==> src/rtl/fetch_stall_ctrl.sv <==
// rtl/fetch_stall_ctrl.sv - instruction fetch controller with freeze/squash/redirect/halt handling
// Drives program memory, tracks the one outstanding read and loads the IF/ID register.
module fetch_stall_ctrl #(
  parameter int                ADDR_W   = 8,
  parameter int                DATA_W   = 32,
  parameter logic [ADDR_W-1:0] RESET_PC = '0,
  parameter logic [DATA_W-1:0] NOP      = '0,
  parameter logic [5:0]        HALT_OP  = 6'b010001
) (
  input  logic              clk,
  input  logic              reset,
  input  logic              stall,
  input  logic              stall_pm,
  input  logic              redirect,
  input  logic [ADDR_W-1:0] redirect_addr,
  output logic [ADDR_W-1:0] pm_addr,
  output logic              pm_rd,
  input  logic [DATA_W-1:0] pm_data,
  output logic [DATA_W-1:0] ir,
  output logic              ir_valid,
  output logic [ADDR_W-1:0] ir_pc,
  output logic              halted
);

  typedef enum logic {ST_RUN, ST_HALTED} state_t;

  state_t              state;
  logic [ADDR_W-1:0]   pc;
  logic                inflight;
  logic [ADDR_W-1:0]   inflight_pc;
  logic                hbuf_vld;
  logic [DATA_W-1:0]   hbuf_data;
  logic [ADDR_W-1:0]   hbuf_pc;

  logic                src_vld;
  logic [DATA_W-1:0]   src_data;
  logic [ADDR_W-1:0]   src_pc;
  logic                src_is_halt;

  assign pm_addr = pc;
  assign pm_rd   = (state == ST_RUN) && !reset && !stall_pm && !redirect;

  // The hold buffer is older than anything arriving on pm_data, so it wins.
  assign src_vld     = hbuf_vld || inflight;
  assign src_data    = hbuf_vld ? hbuf_data : pm_data;
  assign src_pc      = hbuf_vld ? hbuf_pc : inflight_pc;
  assign src_is_halt = (src_data[DATA_W-1 -: 6] == HALT_OP);

  always_ff @(posedge clk) begin
    if (reset) begin
      state       <= ST_RUN;
      pc          <= RESET_PC;
      inflight    <= 1'b0;
      inflight_pc <= '0;
      hbuf_vld    <= 1'b0;
      hbuf_data   <= '0;
      hbuf_pc     <= '0;
      ir          <= NOP;
      ir_valid    <= 1'b0;
      ir_pc       <= '0;
      halted      <= 1'b0;
    end else if (state == ST_HALTED) begin
      ir       <= NOP;
      ir_valid <= 1'b0;
      inflight <= 1'b0;
      hbuf_vld <= 1'b0;
    end else if (redirect) begin
      pc       <= redirect_addr;
      inflight <= 1'b0;
      hbuf_vld <= 1'b0;
      ir       <= NOP;
      ir_valid <= 1'b0;
    end else if (stall_pm) begin
      // Park a response that lands while frozen; no new fetch is issued.
      if (inflight && !hbuf_vld) begin
        hbuf_vld  <= 1'b1;
        hbuf_data <= pm_data;
        hbuf_pc   <= inflight_pc;
      end
      inflight <= 1'b0;
    end else begin
      pc          <= pc + ADDR_W'(1);
      inflight    <= 1'b1;
      inflight_pc <= pc;
      if (src_vld) begin
        ir_pc    <= src_pc;
        hbuf_vld <= 1'b0;
      end
      if (stall || !src_vld) begin
        ir       <= NOP;
        ir_valid <= 1'b0;
      end else begin
        ir       <= src_data;
        ir_valid <= 1'b1;
        if (src_is_halt) begin
          state    <= ST_HALTED;
          halted   <= 1'b1;
          inflight <= 1'b0;
        end
      end
    end
  end

  hbuf_no_overflow: assert property (@(posedge clk) disable iff (reset)
    !(stall_pm && !redirect && hbuf_vld && inflight));

endmodule

==> config.mk <==
export PLATFORM = asap7
export DESIGN_NAME = fetch_stall_ctrl
export DESIGN_NICKNAME = d
export VERILOG_FILES = /design/src/rtl/fetch_stall_ctrl.sv
export SDC_FILE = /design/constraint.sdc
export NUM_CORES = 1
export LEC_CHECK = 0
export BUFFER_PORTS_ARGS = -buffer_cell BUFx2_ASAP7_75t_R
export CORE_UTILIZATION = 45
export CORNER = WC
export DETAILED_ROUTE_END_ITERATION = 12
export GPL_ROUTABILITY_DRIVEN = 0
export PLACE_DENSITY = 0.68
export RECOVER_POWER = 50
export SLEW_MARGIN = 20
export SYNTH_ARGS = -nofsm -noshare
export SYNTH_HDL_FRONTEND = slang
export SYNTH_SLANG_ARGS = --single-unit
==> constraint.sdc <==
# times in ps, capacitances in fF
create_clock -name clk -period 930 [get_ports clk]
set_input_delay 93 -clock clk [delete_from_list [all_inputs] [get_ports clk]]
set_output_delay 93 -clock clk [all_outputs]
set_load 3 [all_outputs]
# After elaboration in Yosys (flattened, before gate mapping)
# Cells that the tools add are included.
[word_totals] output_inout_bits=51 reg_bits=101 input_bits=45
[classes] eq_ne=3 n_mux=16 bitwise=4 n_reduce_logical=20 addsub=1
[ops] operator="2-to-1 mux 32 bit" count=2
[ops] operator="2-to-1 mux 8 bit" count=3
[ops] operator="2-to-1 mux 1 bit" count=11
[ops] operator="adder 8 x 1 -> 8 bit (second input constant)" count=1
[ops] operator="AND reduction 4 bit" count=2
[ops] operator="== test 6 x 5 -> 1 bit (second input constant)" count=1
[ops] operator="zero test 1 bit" count=5
[ops] operator="AND reduction 5 bit" count=1
[ops] operator="logical AND 1 bit" count=4
[ops] operator="inequality test 2 x 1 -> 1 bit (second input constant)" count=2
[ops] operator="inverter 1 bit" count=4
[ops] operator="AND reduction 2 bit" count=2
[ops] operator="OR reduction 4 bit" count=1
[ops] operator="AND reduction 3 bit" count=1
[ops] operator="OR reduction 3 bit" count=1
[ops] operator="logical OR 1 bit" count=2
[ops] operator="nonzero test 2 bit" count=1

# Depth between registers and ports, before layout
# Gate-level depths: netlist (run 1).
[depth] ltp_word=7 depth_mapped=8

# Worst setup path after synthesis (run 1)
# No wires, ideal clock.
[synth_timing] path_type="register to register" start="reg hbuf_vld" end="reg hbuf_data[31]" setup_ps=27.3 required_ps=902.7 stages_incl_launch_ff=9 period_less_slack_ps=376.9 t_arrival_ps=349.6 slack_ps=553.1 cell_sequence="DFFHQNx1 > BUFx6f > INVx4 > OR5x1 > BUFx6f > BUFx12f > NAND2x1 > OA211x2 > BUFx3"
[synth_via] elab_chain_cells=3
[synth_rtl] item="from (decl)" line="31" source="logic hbuf_vld;"
[synth_rtl] item="from (signal assigned)" line="55" source="hbuf_vld <= 1'b0;"
[synth_rtl] item="from (signal assigned)" line="66" source="hbuf_vld <= 1'b0;"
[synth_rtl] item="from (signal assigned)" line="70" source="hbuf_vld <= 1'b0;"
[synth_rtl] item="zero test 1 bit" line="75" source="if (inflight && !hbuf_vld) begin"
[synth_rtl] item="logical AND 1 bit" line="75"
[synth_rtl] item="AND reduction 4 bit (no source line)"
[synth_rtl] item="to (signal assigned)" line="77" source="hbuf_data <= pm_data;"
[synth_rtl] item="to (decl)" line="32" source="logic [DATA_W-1:0] hbuf_data;"
# No other way between the ends.
# A chain may end at the register's enable or synchronous reset.

# Final worst setup path (run 1)
[layout_timing] start="reg hbuf_vld" end="reg state"
[layout_via] elab_chain_cells=7
[layout_rtl] item="2-to-1 mux 32 bit / logical OR 1 bit (equally long branches)" line="45, 44"
[layout_rtl] item="== test 6 x 5 -> 1 bit / zero test 1 bit (equally long branches)" line="47, 89"
[layout_rtl] item="2-to-1 mux 1 bit / logical OR 1 bit (equally long branches)" line="95, 89"
[layout_rtl] item="2-to-1 mux 1 bit *" line="89" source="if (stall || !src_vld) begin"
[layout_rtl] item="2-to-1 mux 1 bit *" line="73" source="end else if (stall_pm) begin"
[layout_rtl] item="2-to-1 mux 1 bit *" line="67" source="end else if (redirect) begin"
[layout_rtl] item="2-to-1 mux 1 bit *" line="62" source="end else if (state == ST_HALTED) begin"
[layout_rtl] item="to (signal assigned)" line="51" source="state <= ST_RUN;"
[layout_rtl] item="to (signal assigned)" line="96" source="state <= ST_HALTED;"
[layout_rtl] item="to (decl)" line="27" source="state_t state;"
# Mark *: on every way between the ends. The rest lies on a longest branch, timed or not.

==> impl_results.md, run 1 <==
* M4 WL post-DR at approximately 110 um
* Top cells by area, synth: DFFHQNx1 41%, NAND2x1 11%, OA211x2 9.5%
* # Max-Cap Violations at 0
* Post-synth top flop: DFFHQNx1
* Critical path startpoint category: register
* Pleak at 931 nW
* Post-DRT Antenna Nets at 0
* Slew @ Worst Pin at 351 ps
* Die W at roughly 15 um
* Starting DRT DRC Count at around 140
* Pwr dens at 2420 nW/um2
* Syn nets at between 500 and 600
* Total grt overflow at 0
* Largest net degree at the start of global routing at 57
* # diodes at 0
* Data arrival, critical path at between 600 and 700 ps
* DP Wirelength at around 850 um
* Setup Fix Bufs, Post-CTS at 0
* First-pass GRT wire length at approximately 2000 um
* Layout overhead on the synthesized area at 3.56%
* Status: finished, violations left
* DR pass1 iterations at 4
* H-Tree Level Count at 3
* M3 wire length at between 500 and 600 um
* Clock transition at path regs at 41 ps
* Fin nets at between 600 and 700
* Top Metal Used: M5
* Yosys top cell area share at 40.8%
* Worst r2r dst: state$_SDFF_PP0_
* Clock Skew at 6.86 ps
* Die height at roughly 15 um
* Fmax at around 1800 MHz
* Register area share after synthesis at roughly two fifths
* WL final at 1220 um
* Hold Buf Count CTS at 0
* CORE AREA at 156 um2
* Most common cell after layout, fill and taps aside: BUFx2
* Routed vias at around 4500
* Finished Core Util at between 40% and 50%
* Hold depth at 2
* Setup TNS Final at 0 ps
* CP Capture Type: register
* M2 Routed Length at roughly 500 um
* Tightest Hold Check Type: primary input to register
* Critical path type: register to register
* Num CTS Buffers at 9
* Initial Utilization at a little under half
* Root Buffer: BUFx4
* # fillers at around 770
* Total design power at about 0.18 mW
* Hold worst-path end: inflight$_SDFF_PP0_
* Syn Inst Count at 554
* Critical path required time at between 1000 and 1500 ps
* Max VDD drop at between 0.6 and 0.7 mV
* Hold Crit Start: reset
* Vias in the first global route at ~4200
* Drt wl/cell at ~1.8 um
* Min Tclk post-route at 570 ps
* Fin Hold WS at 30.8 ps
* Register-to-Register Path Depth at 5
* Residual DRC at 0
* Via density at around 6.7
* Synth warn at 1
* GRT Total Usage at 7.02%
* Mean Syn Cell Area at about 0.13 um2
* RSZ-0062 raised after global routing: no
* Reg2reg setup slack at roughly 360 ps
* CTS tree: done
* Final hold vios at 0
* Async SR Flop Fraction at 0%
* # port buffers at 95
* R2r startpoint: hbuf_vld$_SDFFE_PP0P_
* Share of cells above drive strength 1 at about two fifths
* Area of the die at roughly 210 um2
* Max Slew Vio Count at 35
* Rel. slew slack at -9.71%
* Ports at 96
* Mapped Area at around 72 um2
* Setup violators final at 0
* Period utilization at between 60% and 70%
* Commonest cells after routing, fill and taps aside: 105 x BUFx2, 101 x DFFHQNx1, 88 x NAND2x1
* Worst Path Max Fanout at 25
* Placed insts at 645
* Clock tree buffer depth at 2
* Yosys cell types at 31
* Area leader, netlist: DFFHQNx1
* Clock Sinks at between 100 and 150
* Resize count post-CTS at 0
* Failing checks: slew limit
* Clk Latency, worst-skew pair at between 90 and 100 ps
* Cell Count, Final, Fillers Out at roughly 670
* Standard-cell row count at 46
* Synth Register Bits at slightly above 100
-- per-layer routing --
metal,GRT usage [%],vias to the layer above
M7,0,-
M6,0,0
M5,2.87,0
M4,2.72,53
M3,13.0,220
M2,16.0,2375
M1,-,1825
-- where the power goes --
group	switching [mW]	leakage [nW]	internal [mW]
Combinational	0.0107	646	0.0105
Clock	0.0308	25.8	0.0223
Sequential	0.00203	260	0.104
Total	0.0435	931	0.137
-- per-stage QoR --
step	setup WS, ps	area [um2]
after CTS	371	74.3
after detailed placement	376	72.7
after global routing	335	74.7
after floorplan	553	72.1
after global placement	385	72.7
final	360	74.7
-- cells in the mapped netlist, types with 5 or more instances --
cell type,count
DFFHQNx1,101
NAND2x1,88
INVx1,64
OA211x2,59
BUFx3,53
BUFx2,37
OA21x2,36
OAI22x1,33
AO21x1,17
NOR2x1,11
BUFx6f,8
OR3x1,7
OAI21x1,5
-- state kept, by name, summed over array words and instances (netlist names) --
signal       count
hbuf_data       32
ir              32
hbuf_pc          8
inflight_pc      8
ir_pc            8
pm_addr          8
halted           1
hbuf_vld         1
inflight         1
ir_valid         1
state            1
-- worst max-delay path by stage --
stage                                from                          to  slack [ps]  cells after the start
CTS                 hbuf_vld$_SDFFE_PP0P_  hbuf_data[17]$_SDFFE_PP0P_         371                      5
floorplan           hbuf_vld$_SDFFE_PP0P_  hbuf_data[31]$_SDFFE_PP0P_         553                      8
global route        hbuf_vld$_SDFFE_PP0P_            state$_SDFF_PP0_         335                      5
detailed placement  hbuf_vld$_SDFFE_PP0P_  hbuf_data[17]$_SDFFE_PP0P_         376                      5
global placement    hbuf_vld$_SDFFE_PP0P_  hbuf_data[15]$_SDFFE_PP0P_         385                      5
finish              hbuf_vld$_SDFFE_PP0P_            state$_SDFF_PP0_         360                      5
-- cell families (layout without fill, tap and decap cells) --
logic type      after synthesis  in the layout  share of synthesized area (%)
compound gates              162            162                           26.6
buf+inv                     168            187                           17.3
simple gates                123            123                           15.3
flops                       101            101                           40.8
-- critical path: stages (launching register included) --
cell and delay, ps:
DFFHQNx1 142, BUFx2 107, BUFx2 117, OA21x2 69, AND5x1 70, AO32x1 42
-- final cells by class --
cell class | instances | area, um2 | area share [%]
Clock buffer | 15 | 1.53 | 2.05
Clock inverter | 1 | 0.0729 | 0.0976
Inverter | 66 | 2.95 | 3.94
Multi-Input combinational cell | 285 | 30.2 | 40.4
Sequential cell | 101 | 29.5 | 39.4
Tap cell | 92 | 2.68 | 3.59
Timing Repair Buffer | 105 | 7.83 | 10.5
(Power assumes the default switching activity.)
==> run 2: changes to the inputs <==
PLACE_DENSITY = 0.7   (was 0.68)
clock period = 511 ps   (was 930 ps; I/O delays follow)
==> run 2 against run 1 <==
  * The flow now finishes without violations
  * Design area up 3.8%
  * Cell count rose by 5.1%
  * Fmax grew 27%
  * Via count up 3.3%
  * Sequential share of layout area fell by 1.4 points
  * Flip-flop and latch count stayed put
  * Hold slack got worse by 25 ps
  * Count of clock-buffer cells in the layout unchanged
  * Die area unchanged
  * Non-clock buffer count rose by 34
  * Largest cell class unchanged
  * Highest routed layer unchanged
==> impl_results.md, run 2 (same netlist as run 1, synthesis figures left out) <==
* GRT Total Usage at slightly above 7%
* Via density at 6.61
* Drt wl/cell at 1.76 um
* Setup Fix Bufs, Post-CTS at 0
* Clk Latency, worst-skew pair at around 96 ps
* Num CTS Buffers at 9
* Data arrival, critical path at between 500 and 600 ps
* Tightest Hold Check Type: primary input to register
* Max VDD drop at about 2.1 mV
* Pwr dens at between 4000 and 5000 nW/um2
* Slew @ Worst Pin at 309 ps
* Clock Sinks at just over 100
* Period utilization at between 80% and 90%
* CP Capture Type: register
* Clock transition at path regs at 45 ps
* Initial Utilization at approximately 46%
* Largest regs: hbuf_data (32), ir (32)
* Min Tclk post-route at ~450 ps
* Fmax at 2230 MHz
* Critical path required time at roughly 580 ps
* Pint at between 0.2 and 0.3 mW
* Largest net degree at the start of global routing at 63
* Setup violators final at 0
* Setup TNS Final at 0 ps
* Critical path type: register to register
* # port buffers at 95
* Total grt overflow at 0
* Root Buffer: BUFx4
* Gate power share at between 10% and 20%
* Status: completed
* Area of the die at about 210 um2
* Post-DRT Antenna Nets at 0
* Routed vias at approximately 4600
* Cell Count, Final, Fillers Out at approximately 700
* Vias in the first global route at 4371
* Final hold vios at 0
* Commonest cells after routing, fill and taps aside: 137 x BUFx2, 100 x DFFHQNx1, 88 x NAND2x1
* Clock power frac at between 30 and 40%
* CTS tree: done
* Worst Path Max Fanout at 30
* Layout overhead on the synthesized area at 7.54%
* Fin nets at ~650
* # fillers at a little under 800
* RSZ-0062 raised after global routing: no
* Area of the multi-input gates at ~30 um2
* Die W at 14.7 um
* Net load switching power at roughly 0.083 mW
* First-pass GRT wire length at between 2000 and 2500 um
* Critical path startpoint category: register
* Max Slew Vio Count at 0
* DR pass1 iterations at 4
* Most common cell after layout, fill and taps aside: BUFx2
* Register Area at 29.5 um2
* H-Tree Level Count at 3
* Placed insts at 649
* Starting DRT DRC Count at 90
* Rel. slew slack at roughly 3.6%
* Sw Share at about a quarter
* Die height at 14.7 um
* Finished Core Util at between 40% and 50%
* Ports at 96
* # diodes at 0
* Register share of total power at 54.9%
* DP Wirelength at ~870 um
* Residual DRC at 0
* Total design power at approximately 0.35 mW
* WL final at approximately 1200 um
* Clock Skew at 7.37 ps
* # Max-Cap Violations at 0
* Pleak at just under 1000 nW
* Share of cells above drive strength 1 at roughly 43%
* Standard-cell row count at 46
* CORE AREA at 156 um2
* Clock tree buffer depth at 2
## run 2: cell types whose count changed in the layout (fill, tap and decap cells not counted), sizes merged
cell  before  now
BUF      120  154
## run 2: per-layer routing
metal	global-route usage [%]	vias up	wire (um)
M1	-	1891	-
M2	16.7	2466	526
M3	13.1	216	546
M4	2.49	49	106
M5	2.97	0	47
M6	0	0	0
M7	0	-	0
## run 2: power groups by stage
stage	clock, mW	combinational [mW]	sequential (mW)
finish	0.116	0.0424	0.193
global route	0.123	0.0448	0.193
CTS	0.117	0.0412	0.193
detailed placement	0	0.0392	0.201
global placement	0	0.0389	0.201
floorplan	0	0.0346	0.200
## run 2: critical path, cell delays in order (launching register included)
cell,delay (ps)
DFFHQNx1,93
INVx1,38
OR4x1,93
BUFx2,135
OAI22x1,45
## run 2: stage by stage
step / area, um2 / hold slack, ps / setup slack [ps]
after CTS: 76.5 / 0.143 / 84.0
final: 77.6 / 5.59 / 62.8
after global placement: 73.1 / 76.1 / 93.5
after global routing: 77.6 / -0.442 / 44.5
after detailed placement: 73.1 / 76.8 / 93.8
after floorplan: 72.1 / 62.9 / 134
## run 2: layout make-up
cell class              instances  share of cell area (%)
repair buffers                139                    13.2
flip-flops and latches        101                    38.0
multi-input cells             285                    38.9
well taps                      92                    3.46
clock buffers                  15                    2.56
clock inverters                 1                  0.0940
inverters                      66                    3.78
## run 2: worst paths after layout
check | start | end | depth (start not counted) | slack, ps
worst max-delay path | state$_SDFF_PP0_ | ir[4]$_SDFFE_PP0N_ | 4 | 63
worst min-delay path | reset | inflight$_SDFF_PP0_ | 3 | 6
worst max register to register | state$_SDFF_PP0_ | ir[4]$_SDFFE_PP0N_ | 4 | 63
worst min register to register | ir[13]$_SDFFE_PP0N_ | ir[13]$_SDFFE_PP0N_ | 1 | 76
## run 2: repair_timing
action,in CTS,in global routing
hold endpoints to repair,19,18
hold buffers,18,16
setup endpoints to repair,0,0
resized for setup,0,0
==> run 3: changes to the inputs <==
MAX_ROUTING_LAYER = M5   (was unset)
==> run 3 against run 2 <==
  * Clock skew is 0.17 ps lower
  * Sequential share of layout area rose by 0.27 points
  * Register-to-register slack worse by 3 ps
  * Routed wire length grew 1.3%
  * Setup slack worse by 2.9 ps
  * Cell count unchanged
  * Count of clock-buffer cells in the layout is the same
  * Critical endpoint is now ir[6]$_SDFFE_PP0N_
  * Largest cell class unchanged
==> impl_results.md, run 3 (same netlist as run 1, synthesis figures left out) <==
* Clock tree buffer depth at 2
* Commonest cells after routing, fill and taps aside: 140 x BUFx2, 100 x DFFHQNx1, 88 x NAND2x1
* Clk Latency, worst-skew pair at about 95 ps
* CP cell instances: INVx1 > OR4x1 > BUFx2 > OAI22x1
* Fmax at between 2000 and 2500 MHz
* Period utilization at between 80% and 90%
* Setup violators final at 0
* Root Buffer: BUFx4
* Starting DRT DRC Count at 88
* # port buffers at 95
* Vias in the first global route at ~4300
* Via density at about 6.6
* Critical path required time at approximately 580 ps
* CP top delay family: buffers and inverters
* Area of the die at approximately 210 um2
* H-Tree Level Count at 3
* Fin nets at between 600 and 700
* Data arrival, critical path at 517 ps
* Residual DRC at 0
* RSZ-0062 raised after global routing: no
* Resize count post-CTS at 0
* First-pass GRT wire length at approximately 2000 um
* CORE AREA at ~160 um2
* Crit-path slowest cell: BUFx2
* Hold depth at 3
* Max VDD drop at roughly 1.2 mV
* Hold Crit Start: reset
* Hold Buf Count CTS at 11
* Ports at 96
* Tightest Hold Check Type: primary input to register
* CTS tree: done
* Most common cell after layout, fill and taps aside: BUFx2
* Largest regs: hbuf_data (32), ir (32)
* DR pass1 iterations at 4
* Die W at about 15 um
* CP Capture Type: register
* Initial Utilization at 46.2%
* Slew @ Worst Pin at ~310 ps
* Hold worst-path end: inflight$_SDFF_PP0_
* Share of cells above drive strength 1 at a little over two fifths
* Max incr delay on CP at around 130 ps
* Worst Path Max Fanout at 30
* Largest net degree at the start of global routing at 63
* Pre-CTS WS at between 90 and 100 ps
* Pwr dens at 4270 nW/um2
* Setup WS post-layout at 59.8 ps
* Max Slew Vio Count at 0
* Min Tclk post-route at ~450 ps
* Rel. slew slack at between 2 and 2.5%
* Worst r2r dst: ir[6]$_SDFFE_PP0N_
* Routed vias at around 4600
* Crit path buf inv count at 2
* Standard-cell row count at 46
* Final hold vios at 0
* Pleak at 961 nW
* Layout overhead on the synthesized area at 6.79%
* GRT Total Usage at under 10%
* Register-to-Register Path Depth at 4
* Clock transition at path regs at approximately 43 ps
* DP Wirelength at ~870 um
* Drt wl/cell at 1.78 um
* Die height at about 15 um
* Reg2reg setup slack at between 50 and 60 ps
* # diodes at 0
* Critical path startpoint category: register
* Num CTS Buffers at 9
* Post-DRT Antenna Nets at 0
* Total grt overflow at 0
* Clock Skew at slightly above 7 ps
* Critical path type: register to register
* Setup TNS Final at 0 ps
* R2r startpoint: state$_SDFF_PP0_
* Setup Fix Bufs, Post-CTS at 0
* Status: completed
* WL final at between 1000 and 1500 um
* Clock Sinks at ~100
* # Max-Cap Violations at 0
run 3: changes by cell type in the layout (fill, tap and decap cells not counted):
cell | before | now
BUFx24 | 1 | 0
BUFx10 | 1 | 0
BUFx2 | 137 | 140
BUFx4f | 3 | 2
run 3: power by group:
part           internal [mW]  total, mW  switching [mW]
combinational         0.0214     0.0425          0.0203
clock                 0.0370     0.0939          0.0569
sequential             0.189      0.193         0.00362
run 3: per-stage QoR:
stage	area (um2)	hold slack (ps)	power [mW]	cells	utilization, %
2_1_floorplan	72.1	62.9	0.235	554	-
3_3_place_gp	73.1	76.1	0.240	649	46.8
3_5_place_dp	73.1	76.5	0.240	649	46.8
4_1_cts	75.5	0.0402	0.329	676	48.3
5_1_grt	77.0	2.09	0.339	699	49.3
6_report	77.0	8.87	0.329	699	49.3
run 3: layout make-up:
cell class | instances | area [um2]
clock buffers | 15 | 1.44
clock inverters | 1 | 0.0729
fillers | 810 | 79.2
inverters | 66 | 2.93
multi-input cells | 285 | 30.2
flip-flops and latches | 101 | 29.5
well taps | 92 | 2.68
repair buffers | 139 | 10.2
run 3: worst max-delay path by stage:
| stage | endpoint | depth (start not counted) | startpoint |
|---|---|---|---|
| 2_1_floorplan | hbuf_data[31]$_SDFFE_PP0P_ | 8 | hbuf_vld$_SDFFE_PP0P_ |
| 3_3_place_gp | state$_SDFF_PP0_ | 5 | hbuf_vld$_SDFFE_PP0P_ |
| 3_5_place_dp | state$_SDFF_PP0_ | 5 | hbuf_vld$_SDFFE_PP0P_ |
| 4_1_cts | state$_SDFF_PP0_ | 5 | hbuf_vld$_SDFFE_PP0P_ |
| 5_1_grt | ir[6]$_SDFFE_PP0N_ | 4 | state$_SDFF_PP0_ |
| 6_report | ir[6]$_SDFFE_PP0N_ | 4 | state$_SDFF_PP0_ |
run 3: layer usage:
metal | vias to the layer above | share of wire (%) | track usage (%) | routed length (um)
M7 | - | 0 | - | 0
M6 | 0 | 0 | - | 0
M5 | 0 | 4.2 | 3.12 | 52
M4 | 53 | 7.9 | 2.48 | 98
M3 | 189 | 44 | 12.8 | 549
M2 | 2503 | 44 | 17.2 | 542
M1 | 1891 | - | - | -
run 3: tightest hold or removal path: cells and delay by family:
family	cells	cell delay [ps]
buffers and inverters	2	55
AOI/OAI and AO/OA	1	21
